<file path="config.mk">
export PLATFORM = ihp-sg13g2
export DESIGN_NAME = stream_pattern_gen
export DESIGN_NICKNAME = d
export VERILOG_FILES = /design/src/rtl/stream_gen_pkg.sv /design/src/rtl/stream_gen_lane.sv /design/src/rtl/stream_pattern_gen.sv
export SDC_FILE = /design/constraint.sdc
export NUM_CORES = 1
export LEC_CHECK = 0
export ABC_AREA = 1
export BUFFER_PORTS_ARGS = -buffer_cell sg13g2_buf_2
export CAP_MARGIN = 15
export CORE_MARGIN = 25
export CORE_UTILIZATION = 35
export CTS_CLUSTER_DIAMETER = 50
export CTS_CLUSTER_SIZE = 7
export DETAILED_ROUTE_END_ITERATION = 12
export PLACE_DENSITY = 0.63
export SLEW_MARGIN = 10
export SYNTH_ARGS = -nofsm -noshare
export SYNTH_HDL_FRONTEND = slang
export SYNTH_SLANG_ARGS = --single-unit
</file>
<file path="constraint.sdc">
create_clock -name clk -period 3.5 [get_ports clk]
set_clock_uncertainty 0.15 [all_clocks]
set_input_delay 0.7 -clock clk [delete_from_list [all_inputs] [get_ports clk]]
set_output_delay 0.7 -clock clk [all_outputs]
set_load 0.03 [all_outputs]
</file>
<file path="src/rtl/stream_gen_pkg.sv">
// Shared types and helpers for the stream pattern generator.
package stream_gen_pkg;

  typedef enum logic [1:0] {
    ModeInc   = 2'd0,
    ModeConst = 2'd1,
    ModeLfsr  = 2'd2,
    ModeWalk1 = 2'd3
  } mode_e;

  typedef enum logic {
    StIdle = 1'b0,
    StRun  = 1'b1
  } state_e;

  // Galois feedback mask for an 8-bit maximal-length LFSR; wider widths override it.
  localparam logic [63:0] LfsrTapsDefault = 64'hB8;

  // Next lane value, computed at 64 bits and masked down to the live width.
  function automatic logic [63:0] next_value(mode_e mode, logic [63:0] v, logic [63:0] step,
                                             logic [63:0] taps, int unsigned width);
    logic [63:0] mask;
    logic [63:0] r;
    mask = (width >= 64) ? '1 : ((64'd1 << width) - 64'd1);
    case (mode)
      ModeInc:   r = v + step;
      ModeConst: r = v;
      ModeLfsr:  r = v[0] ? ((v >> 1) ^ taps) : (v >> 1);
      ModeWalk1: r = (v << 1) | (v >> (width - 1));
      default:   r = v;
    endcase
    return r & mask;
  endfunction

endpackage

</file>
<file path="src/rtl/stream_gen_lane.sv">
// One channel lane: holds its running pattern value, loads at burst start and
// advances only when a beat of this channel transfers.
module stream_gen_lane
  import stream_gen_pkg::*;
#(
  parameter int unsigned       DATA_W    = 8,
  parameter logic [DATA_W-1:0] LFSR_TAPS = LfsrTapsDefault[DATA_W-1:0]
) (
  input  logic              clk,
  input  logic              rst_n,
  input  mode_e             mode,
  input  logic [DATA_W-1:0] step,
  input  logic [DATA_W-1:0] init,
  input  logic              load,
  input  logic              advance,
  output logic [DATA_W-1:0] value
);

  logic [DATA_W-1:0] value_q, value_d;

  // Load takes priority; otherwise step the pattern on a transfer.
  always_comb begin
    value_d = value_q;
    if (load) begin
      value_d = init;
    end else if (advance) begin
      value_d = DATA_W'(next_value(mode, 64'(value_q), 64'(step), 64'(LFSR_TAPS), DATA_W));
    end
  end

  // Lane value register.
  always_ff @(posedge clk or negedge rst_n) begin
    if (!rst_n) begin
      value_q <= '0;
    end else begin
      value_q <= value_d;
    end
  end

  assign value = value_q;

endmodule

</file>
<file path="src/rtl/stream_pattern_gen.sv">
// Programmable pattern source on a valid/ready stream with round-robin channels,
// burst length, backpressure and abort.
// Optional transfer/stall statistics: define STREAM_PATTERN_GEN_STATS_EN.
module stream_pattern_gen
  import stream_gen_pkg::*;
#(
  parameter int unsigned       DATA_W    = 8,
  parameter int unsigned       NUM_CH    = 1,
  parameter int unsigned       CH_W      = (NUM_CH > 1) ? $clog2(NUM_CH) : 1,
  parameter int unsigned       LEN_W     = 16,
  parameter logic [DATA_W-1:0] LFSR_TAPS = LfsrTapsDefault[DATA_W-1:0]
) (
  input  logic              clk,
  input  logic              rst_n,
  input  logic              start,
  input  logic              abort,
  input  logic [1:0]        mode,
  input  logic [DATA_W-1:0] seed,
  input  logic [DATA_W-1:0] step,
  input  logic [LEN_W-1:0]  burst_len,
  output logic              out_valid,
  input  logic              out_ready,
  output logic [DATA_W-1:0] out_data,
  output logic [CH_W-1:0]   out_ch,
  output logic              out_last,
  output logic              busy,
  output logic              done,
  output logic [LEN_W-1:0]  stat_beats,
  output logic [LEN_W-1:0]  stat_stalls
);

  state_e            state_q, state_d;
  mode_e             mode_q, mode_d;
  logic [DATA_W-1:0] step_q, step_d;
  logic [LEN_W-1:0]  len_q, len_d;
  logic [LEN_W-1:0]  beat_q, beat_d;
  logic [CH_W-1:0]   ch_q, ch_d;
  logic              done_q, done_d;

  logic              fire;
  logic              is_last;
  logic              lane_load;
  logic [NUM_CH-1:0] lane_adv;
  logic [DATA_W-1:0] lane_init [NUM_CH];
  logic [DATA_W-1:0] lane_val  [NUM_CH];

  assign out_valid = (state_q == StRun);
  assign fire      = out_valid && out_ready;
  assign is_last   = (beat_q == (len_q - LEN_W'(1)));
  assign out_last  = out_valid && is_last;
  assign busy      = out_valid;
  assign done      = done_q;
  assign out_ch    = ch_q;

  // Per-lane start value from the live inputs; zero would lock LFSR/WALK1, so force 1.
  always_comb begin
    for (int c = 0; c < NUM_CH; c++) begin
      lane_init[c] = seed + DATA_W'(c);
      if ((mode_e'(mode) == ModeLfsr || mode_e'(mode) == ModeWalk1) && lane_init[c] == '0) begin
        lane_init[c] = DATA_W'(1);
      end
    end
  end

  // Route the transfer to the lane owning the current beat and select its value.
  always_comb begin
    out_data = '0;
    lane_adv = '0;
    for (int c = 0; c < NUM_CH; c++) begin
      if (ch_q == CH_W'(c)) begin
        out_data    = lane_val[c];
        lane_adv[c] = fire;
      end
    end
  end

  for (genvar c = 0; c < NUM_CH; c++) begin : g_lane
    stream_gen_lane #(
      .DATA_W    (DATA_W),
      .LFSR_TAPS (LFSR_TAPS)
    ) u_lane (
      .clk     (clk),
      .rst_n   (rst_n),
      .mode    (mode_q),
      .step    (step_q),
      .init    (lane_init[c]),
      .load    (lane_load),
      .advance (lane_adv[c]),
      .value   (lane_val[c])
    );
  end

  // Burst control: latch config at start, count beats, end on last transfer or abort.
  always_comb begin
    state_d   = state_q;
    mode_d    = mode_q;
    step_d    = step_q;
    len_d     = len_q;
    beat_d    = beat_q;
    ch_d      = ch_q;
    done_d    = 1'b0;
    lane_load = 1'b0;
    unique case (state_q)
      StIdle: begin
        if (start) begin
          if (burst_len != '0) begin
            state_d   = StRun;
            mode_d    = mode_e'(mode);
            step_d    = step;
            len_d     = burst_len;
            beat_d    = '0;
            ch_d      = '0;
            lane_load = 1'b1;
          end else begin
            done_d = 1'b1;
          end
        end
      end
      StRun: begin
        if (fire) begin
          beat_d = beat_q + LEN_W'(1);
          ch_d   = (ch_q == CH_W'(NUM_CH - 1)) ? '0 : ch_q + CH_W'(1);
        end
        // A final transfer coinciding with abort completes normally either way.
        if ((fire && is_last) || abort) begin
          state_d = StIdle;
          done_d  = 1'b1;
        end
      end
      default: state_d = StIdle;
    endcase
  end

  // Control registers.
  always_ff @(posedge clk or negedge rst_n) begin
    if (!rst_n) begin
      state_q <= StIdle;
      mode_q  <= ModeInc;
      step_q  <= '0;
      len_q   <= '0;
      beat_q  <= '0;
      ch_q    <= '0;
      done_q  <= 1'b0;
    end else begin
      state_q <= state_d;
      mode_q  <= mode_d;
      step_q  <= step_d;
      len_q   <= len_d;
      beat_q  <= beat_d;
      ch_q    <= ch_d;
      done_q  <= done_d;
    end
  end

`ifdef STREAM_PATTERN_GEN_STATS_EN
  logic [LEN_W-1:0] beats_q, beats_d;
  logic [LEN_W-1:0] stalls_q, stalls_d;
  logic             stat_clr;

  assign stat_clr = (state_q == StIdle) && start;

  // Saturating counters, cleared at start and frozen once the burst ends.
  always_comb begin
    beats_d  = beats_q;
    stalls_d = stalls_q;
    if (stat_clr) begin
      beats_d  = '0;
      stalls_d = '0;
    end else begin
      if (fire && beats_q != '1) begin
        beats_d = beats_q + LEN_W'(1);
      end
      if (out_valid && !out_ready && stalls_q != '1) begin
        stalls_d = stalls_q + LEN_W'(1);
      end
    end
  end

  // Statistics registers.
  always_ff @(posedge clk or negedge rst_n) begin
    if (!rst_n) begin
      beats_q  <= '0;
      stalls_q <= '0;
    end else begin
      beats_q  <= beats_d;
      stalls_q <= stalls_d;
    end
  end

  assign stat_beats  = beats_q;
  assign stat_stalls = stalls_q;
`else
  assign stat_beats  = '0;
  assign stat_stalls = '0;
`endif

endmodule

</file>
==> Word level (Yosys, flattened, before mapping) <==
Cells that the tools add are included.
{ "word_totals": {"ff_bits": 53, "in_bits": 39, "wordCells": 63} }
{ "classes": {"addsub": 4, "n_eq_ne": 10, "n_mux": 25, "bitwise_logic": 3, "n_reduce_logical": 13} }
{ "op_table": {"columns": ["cell", "count"], "rows": [
  ["$mux W16", 3],
  ["$mux W8", 5],
  ["$pmux W16 S2", 1],
  ["$pmux W8 S4", 1],
  ["$add A16 B1 Y16 const B", 1],
  ["$eq A16 B16 Y1", 1],
  ["$reduce_bool A16 Y1", 1],
  ["$sub A16 B1 Y16 const B", 1],
  ["$mux W1", 12],
  ["$add A8 B8 Y8", 1],
  ["$eq A2 B2 Y1 const B", 4],
  ["$logic_not A8 Y1", 1],
  ["$or A8 B1 Y8", 1],
  ["$pmux W1 S2", 3],
  ["$reduce_and A3 Y1", 2],
  ["$logic_and A1 B1 Y1", 4],
  ["$ne A2 B1 Y1 const B", 2],
  ["$ne A2 B2 Y1 const B", 2],
  ["$not A3 Y4", 1],
  ["$eq A2 B1 Y1 const B", 1],
  ["$logic_not A2 Y1", 1],
  ["$logic_or A1 B1 Y1", 2],
  ["$reduce_and A2 Y1", 1],
  ["$reduce_bool A2 Y1", 1],
  ["2 further kinds", 2]
]} }

==> Logic depth before layout (Yosys ltp) <==
Gate-level depths: netlist of the first run.
{ "logic_depth": {"depth_word": 6, "mapped_depth": 19, "ltp_nobuf": 19} }

==> By module <==
From an unflattened synthesis of the first run, not the netlist that was laid out.
{ "hier_totals": {"cells_unflattened": 432, "area_unflattened_um2": 5954.7} }
{ "by_module_without_submodules": {"columns": ["module", "n_inst", "cells_each", "area_each_um2", "seq_area_each_um2"], "rows": [
  ["stream_pattern_gen", 1, 316, 4568.6, 2155.5],
  ["stream_gen_lane", 1, 116, 1386.1, 391.9]
]} }

==> Worst setup path after synthesis of the first run <==
Ideal clock, no wire load.
{ "synth_path": {"path_type": "reg-to-output", "startpoint": "register len_q[1]", "endpoint": "output port out_last", "arrival_time_ps": 1579, "t_required_ps": 2650, "setup_slack_ps": 1071, "path_stages_with_launch": 13, "path_cell_list": "dfrbpq_1 -> nor2_2 -> nand4_1 -> nor3_2 -> nand4_1 -> nor3_2 -> nand3_1 -> nor2_1 -> nand2_1 -> nand2_1 -> nand2_2 -> nor2b_2 -> and3_1"} }
{ "synth_between": {"elab_chain_cells": 3} }
{ "synth_rtl": {"columns": ["item", "line_no", "text"], "rows": [
  ["from (decl)", "stream_pattern_gen.sv:35", "logic [LEN_W-1:0] len_q, len_d;"],
  ["from (signal assigned)", "stream_pattern_gen.sv:148", "len_q <= len_d;"],
  ["$sub A16 B1 Y16", "stream_pattern_gen.sv:49", "assign is_last = (beat_q == (len_q - LEN_W'(1)));"],
  ["$eq A16 B16 Y1", "stream_pattern_gen.sv:49", null],
  ["$logic_and A1 B1 Y1", "stream_pattern_gen.sv:50", "assign out_last = out_valid && is_last;"],
  ["to (decl)", "stream_pattern_gen.sv:25", "output logic out_last,"]
]} }
Every way passes these cells.

==> Worst setup path in the final report of the first run <==
Same ends and word-level chain as after synthesis.

==> results.yml, run 1 <==
yosys:
  yosysTopAreaCell: "dfrbpq_1"
  ys_ff_latch: 52
  ys_seq_area_frac: 0.432
  yosys-top-cells-area: "dfrbpq_1 43%, nand2_1 10%, buf_1 5.3%"
  netlist_instances: 444
  yosysTopAreaCellShare: 0.432
  ys.warnings.count: 1
  ys_types: 27
  synth_area_um2: 5900
  postSynthAreaPerCell_um2: 13.3
clock_tree:
  cts.reportedPaths.clkPinSlew_ns: 0.05
  htreeDepth: 3
  cts_setup_buffers: 0
  cts_tree: "done"
  cts_resized: 0
  worstSkewPairLatency_ns: 0.24
  numClockSinks: 52
  cts_buffer_depth: 2
  ctsHoldBuffers: 0
  cts_buffers: 9
  cts_root_buf: "buf_4"
timing:
  slew_viol_final: 0
  setup_viol: 0
  fin_crit_ns: 3.02
  hold_violations: 0
  max_slew_margin: 0.848
  worstMarginPinSlew_ns: 0.382
  post-route-period-util: 0.864
  fmax_mhz: 331
  drv_fanout: 0
  tns_ns: 0
  rsz0062_at_grt: "false"
floorplanning:
  start_util: 0.366
  rows: 33
  ios: 84
  fp.coreArea_um2: 16100
  die_h_um: 180
  design.die.area_um2: 32300
  die_w_um: 180
  taps: 0
finish:
  layout-drive-gt1-share: 0.128
  finalNetCount: 553
  antenna_cells: 0
  fillers: 1069
  final_area_um2: 6570
  mostFrequentLayoutCells: "82 x nand2_1, 57 x inv_1, 52 x dfrbpq_1, 50 x buf_2, 37 x nor2_1"
  syn_to_final_growth_pct: 11.4
  final_common_cell: "nand2_1"
global_routing:
  grt.total_usage: 0.0539
  grt_first_pass_wirelength_mm: 19.4
  grt_max_degree: 9
  grt_pass1_vias: 3030
  grt_overflow: 0
  antenna_found_initial: 0
setup_path:
  startpoint_type: "register"
  end_kind: "primary output"
  cp_common_cell: "nand4_1"
  cp_slowest_cell: "nand4_1"
  worstPathArrival_ns: 2.17
  max_stage_delay_ns: 0.32
  required_ns: 2.65
  critPathMaxFanout: 6
  path_class: "register to primary output"
  crit_chain: "nor2_2 > nand4_1 > nor3_2 > nand4_1 > nor3_2 > nand4_1 > nand3_1 > nand2_2 > nor2b_2 > and3_1 > buf_2"
detailed_routing:
  via_per_inst: 5.58
  detail-route-antenna-nets: 0
  drt_wl_total_mm: 12.5
  drc: 0
  vias: 2878
  wl_per_cell_um: 24.2
  first_iter_violations: 187
  drt_first_pass_iters: 4
placed_design:
  gp_congestion: 0.543
  place_area_um2: 6420
  detailed_place_hpwl_mm: 10.3
  numPortBuffers: 50
flow_run:
  maxCapViolations: 0
power:
  ir_drop_uv: 3070
  leakagePower_nw: 611
  power-per-cell-area_nw_per_um2: 277
worst_hold_path:
  hold_class: "register to register"
outcome:
  outcome: "completed"
-- power by group --
group          internal [mW]  total, mW  switching [mW]
logic                  0.208      0.528           0.320
clock network         0.0984      0.235           0.136
registers              0.961       1.05          0.0928
total                   1.27       1.82           0.548
-- final timing paths --
path	startpoint	endpoint	slack (ns)	cells after the start
max in group asynchronous	rst_n	beat_q[6]	1.94	4
worst max-delay path	len_q[1]	out_last	0.48	11
worst min-delay path	beat_q[15]	beat_q[15]	0.16	1
worst min register to register	beat_q[15]	beat_q[15]	0.16	1
min in group asynchronous	rst_n	step_q[4]	0.51	1
worst max register to register	len_q[1]	done	1.34	11
-- cell usage after synthesis, drive strengths merged --
master	instances
nand2	83
inv	53
dfrbpq	52
buf	43
nor2	39
nand3	29
a21oi	28
o21ai	25
nor3	14
xnor2	13
nand2b	12
mux2	9
xor2	8
a22oi	7
nor2b	6
and2	5
nand4	5
nor4	5
a221oi	4
and3	2
a21o	1
tielo	1
-- kinds of logic after synthesis --
family | after synthesis | synth area share
flip-flops | 52 | 0.432
AO/OA/AOI/OAI | 65 | 0.106
buffers and inverters | 96 | 0.102
AND/OR/NAND/NOR | 200 | 0.279
multiplexers | 9 | 0.0280
other | 1 | 0.00123
XOR/XNOR | 21 | 0.0517
-- layer usage --
layer	wire, µm	global-route usage	vias up
Metal5	0	0	-
Metal3	6230	0.0971	34
Metal2	5990	0.121	1284
Metal4	243	0	0
Metal1	-	-	1560
-- critical path, delay by kind of cell (launching register included) --
family / cells / cell delay [ns]
DFF: 1 / 0.23
and+or+nand+nor: 10 / 1.59
buffers and inverters: 1 / 0.12
-- layout make-up --
class | count | area, µm² | area share
tie | 33 | 240 | 0.0364
multi-input combinational | 295 | 2750 | 0.418
clock inverter | 4 | 21.8 | 0.00331
inverter | 53 | 288 | 0.0439
sequential | 52 | 2550 | 0.388
timing repair buffer | 70 | 599 | 0.0911
clock buffer | 9 | 131 | 0.0199
-- state kept, by name (all words and copies together), names as in the netlist --
register / cells
len_q: 16
busy: 1
step_q: 8
done: 1
mode_q: 2
g_lane.u_lane.value: 8
beat_q: 16
-- per-stage QoR --
step	hold WS [ns]	std cells	util	setup slack [ns]	total power, mW
after floorplan	0.118	476	-	1.07	1.44
after global placement	0.145	503	0.399	0.785	1.58
after detailed placement	0.143	503	0.399	0.714	1.59
after CTS	0.159	516	0.408	0.432	1.83
after global routing	0.182	516	0.408	0.155	1.93
final	0.155	516	0.408	0.476	1.82
No activity file was read; power rests on OpenSTA's default activity.
==> inputs of run 2 (changes only) <==
--- a/config.mk
+++ b/config.mk
@@ -16,2 +16,3 @@
 export PLACE_DENSITY = 0.63
+export SKIP_CTS_REPAIR_TIMING = 1
 export SLEW_MARGIN = 10
==> constraint.sdc (replaced) <==
create_clock -name clk -period 3.5 [get_ports clk]
set_clock_uncertainty 0.15 [all_clocks]
set_input_delay 0.525 -clock clk [delete_from_list [all_inputs] [get_ports clk]]
set_output_delay 0.525 -clock clk [all_outputs]
set_load 0.03 [all_outputs]
==> run 2 against run 1 <==
Compared with the run above: count of clock-buffer cells in the layout unchanged; critical path depth unchanged; non-clock buffer count unchanged; hold slack about the same; global-route usage about the same; flip-flop and latch count unchanged; highest routed layer unchanged; sequential power about the same; core utilization unchanged; power down 0.35%; routed wire length down 0.13%; critical path type unchanged.
==> results.yml, run 2 (synthesized netlist as in run 1, its figures left out) <==
timing:
  drv_fanout: 0
  worstMarginPinSlew_ns: 0.424
  setup_viol: 0
  layout_setup_ws_ns: 0.647
  slew_viol_final: 0
  rsz0062_at_grt: "false"
  fin_crit_ns: 2.85
  tns_ns: 0
  post-route-period-util: 0.815
  max_slew_margin: 0.831
  hold_violations: 0
  fmax_mhz: 350
floorplanning:
  fp.coreArea_um2: 16100
  start_util: 0.366
  design.die.area_um2: 32300
  ios: 84
  taps: 0
  rows: 33
  die_h_um: 180
  die_w_um: 180
finish:
  multiInputGateArea_um2: 2750
  antenna_cells: 0
  mostFrequentLayoutCells: "82 x nand2_1, 57 x inv_1, 52 x dfrbpq_1, 50 x buf_2, 37 x nor2_1"
  regArea_um2: 2550
  layout-drive-gt1-share: 0.128
  reg.largest.list: "beat_q: 16 flops, len_q: 16 flops"
  fillers: 1062
  finalNetCount: 553
  final_common_cell: "nand2_1"
  syn_to_final_growth_pct: 11.4
detailed_routing:
  metal2Wirelength_mm: 6.30
  drt_first_pass_iters: 4
  detail-route-antenna-nets: 0
  wl_per_cell_um: 24.1
  via_per_inst: 5.60
  drc: 0
  vias: 2890
  route.metal3.wl_mm: 6.01
  dr_wl_metal4_um: 135
  first_iter_violations: 115
  drt_wl_total_mm: 12.4
power:
  pwr-share-seq: 0.583
  switching_share: 0.299
  p_sw_mw: 0.542
  p_comb_frac: 0.292
  power-per-cell-area_nw_per_um2: 276
  leakagePower_nw: 612
  ir_drop_uv: 6520
  p_int_mw: 1.27
  p_clk_frac: 0.125
clock_tree:
  cts_root_buf: "buf_4"
  cts_tree: "done"
  cts.reportedPaths.clkPinSlew_ns: 0.05
  htreeDepth: 3
  numClockSinks: 52
  cts_buffer_depth: 2
  cts_buffers: 9
  worstSkewPairLatency_ns: 0.24
setup_path:
  worstPathArrival_ns: 2.18
  crit_chain: "nor2_2 > nand4_1 > nor3_2 > nand4_1 > nor3_2 > nand4_1 > nand3_1 > nand2_2 > nor2b_2 > and3_1 > buf_2"
  crit_family: "simple AND/OR/NAND/NOR gates"
  max_stage_delay_ns: 0.34
  path_class: "register to primary output"
  cp_common_cell: "nand4_1"
  required_ns: 2.82
  startpoint_type: "register"
  path_buf_inv: 1
  end_kind: "primary output"
  critPathMaxFanout: 6
  cp_slowest_cell: "nand4_1"
flow_run:
  maxCapViolations: 0
global_routing:
  grt_overflow: 0
  antenna_found_initial: 0
  grt_max_degree: 9
  grt.total_usage: 0.0539
  grt_first_pass_wirelength_mm: 19.5
  grt_pass1_vias: 3076
placed_design:
  place_ws_ns: 0.898
  gp_congestion: 0.532
  numPortBuffers: 50
  detailed_place_hpwl_mm: 10.4
worst_hold_path:
  hold_class: "register to register"
outcome:
  outcome: "completed"
==> run 2: cell counts in the layout (fill, tap and decap cells not counted) <==
No cell type changed its count.
==> run 2: metal layers <==
layer,GRT usage,share of wire
Metal5,0,0
Metal4,0,0.011
Metal3,0.0946,0.48
Metal2,0.124,0.51
==> run 2: tightest hold or removal path, cell delays in order (launching register included) <==
cell and delay [ns]:
dfrbpq_1 0.19, a21oi_1 0.05, nor3_1 0.03
==> run 2: layout make-up <==
cell class | count | share of cell area
multi-input cells | 295 | 0.418
flip-flops and latches | 52 | 0.388
repair buffers | 70 | 0.0911
inverters | 53 | 0.0439
tie cells | 33 | 0.0364
clock buffers | 9 | 0.0199
clock inverters | 4 | 0.00331
==> run 2: per-stage QoR <==
step | total power [mW] | utilization | std cells | hold WS [ns] | area (µm²)
6_report | 1.81 | 0.408 | 516 | 0.155 | 6570
4_1_cts | 1.82 | 0.408 | 516 | 0.160 | 6570
3_3_place_gp | 1.58 | 0.399 | 503 | 0.145 | 6420
2_1_floorplan | 1.44 | - | 476 | 0.118 | 6130
3_5_place_dp | 1.59 | 0.399 | 503 | 0.147 | 6420
5_1_grt | 1.92 | 0.408 | 516 | 0.175 | 6570
==> run 2: power groups by stage <==
stage,Clock (mW),Sequential (mW),Combinational [mW]
final,0.226,1.06,0.529
after floorplan,0,1.08,0.357
after global placement,0,1.06,0.517
after CTS,0.233,1.06,0.528
after detailed placement,0,1.07,0.524
after global routing,0.256,1.07,0.595
==> run 2: path summary, 6_finish.rpt <==
kind                           start        end  slack (ns)  cells past startpoint
min                        beat_q[3]  beat_q[3]        0.16                      2
max reg2reg                 len_q[1]       busy        1.32                     12
min reg2reg                beat_q[3]  beat_q[3]        0.16                      2
min in group asynchronous      rst_n  step_q[3]        0.34                      1
max                         len_q[1]   out_last        0.65                     11
max in group asynchronous      rst_n  beat_q[6]        2.09                      4
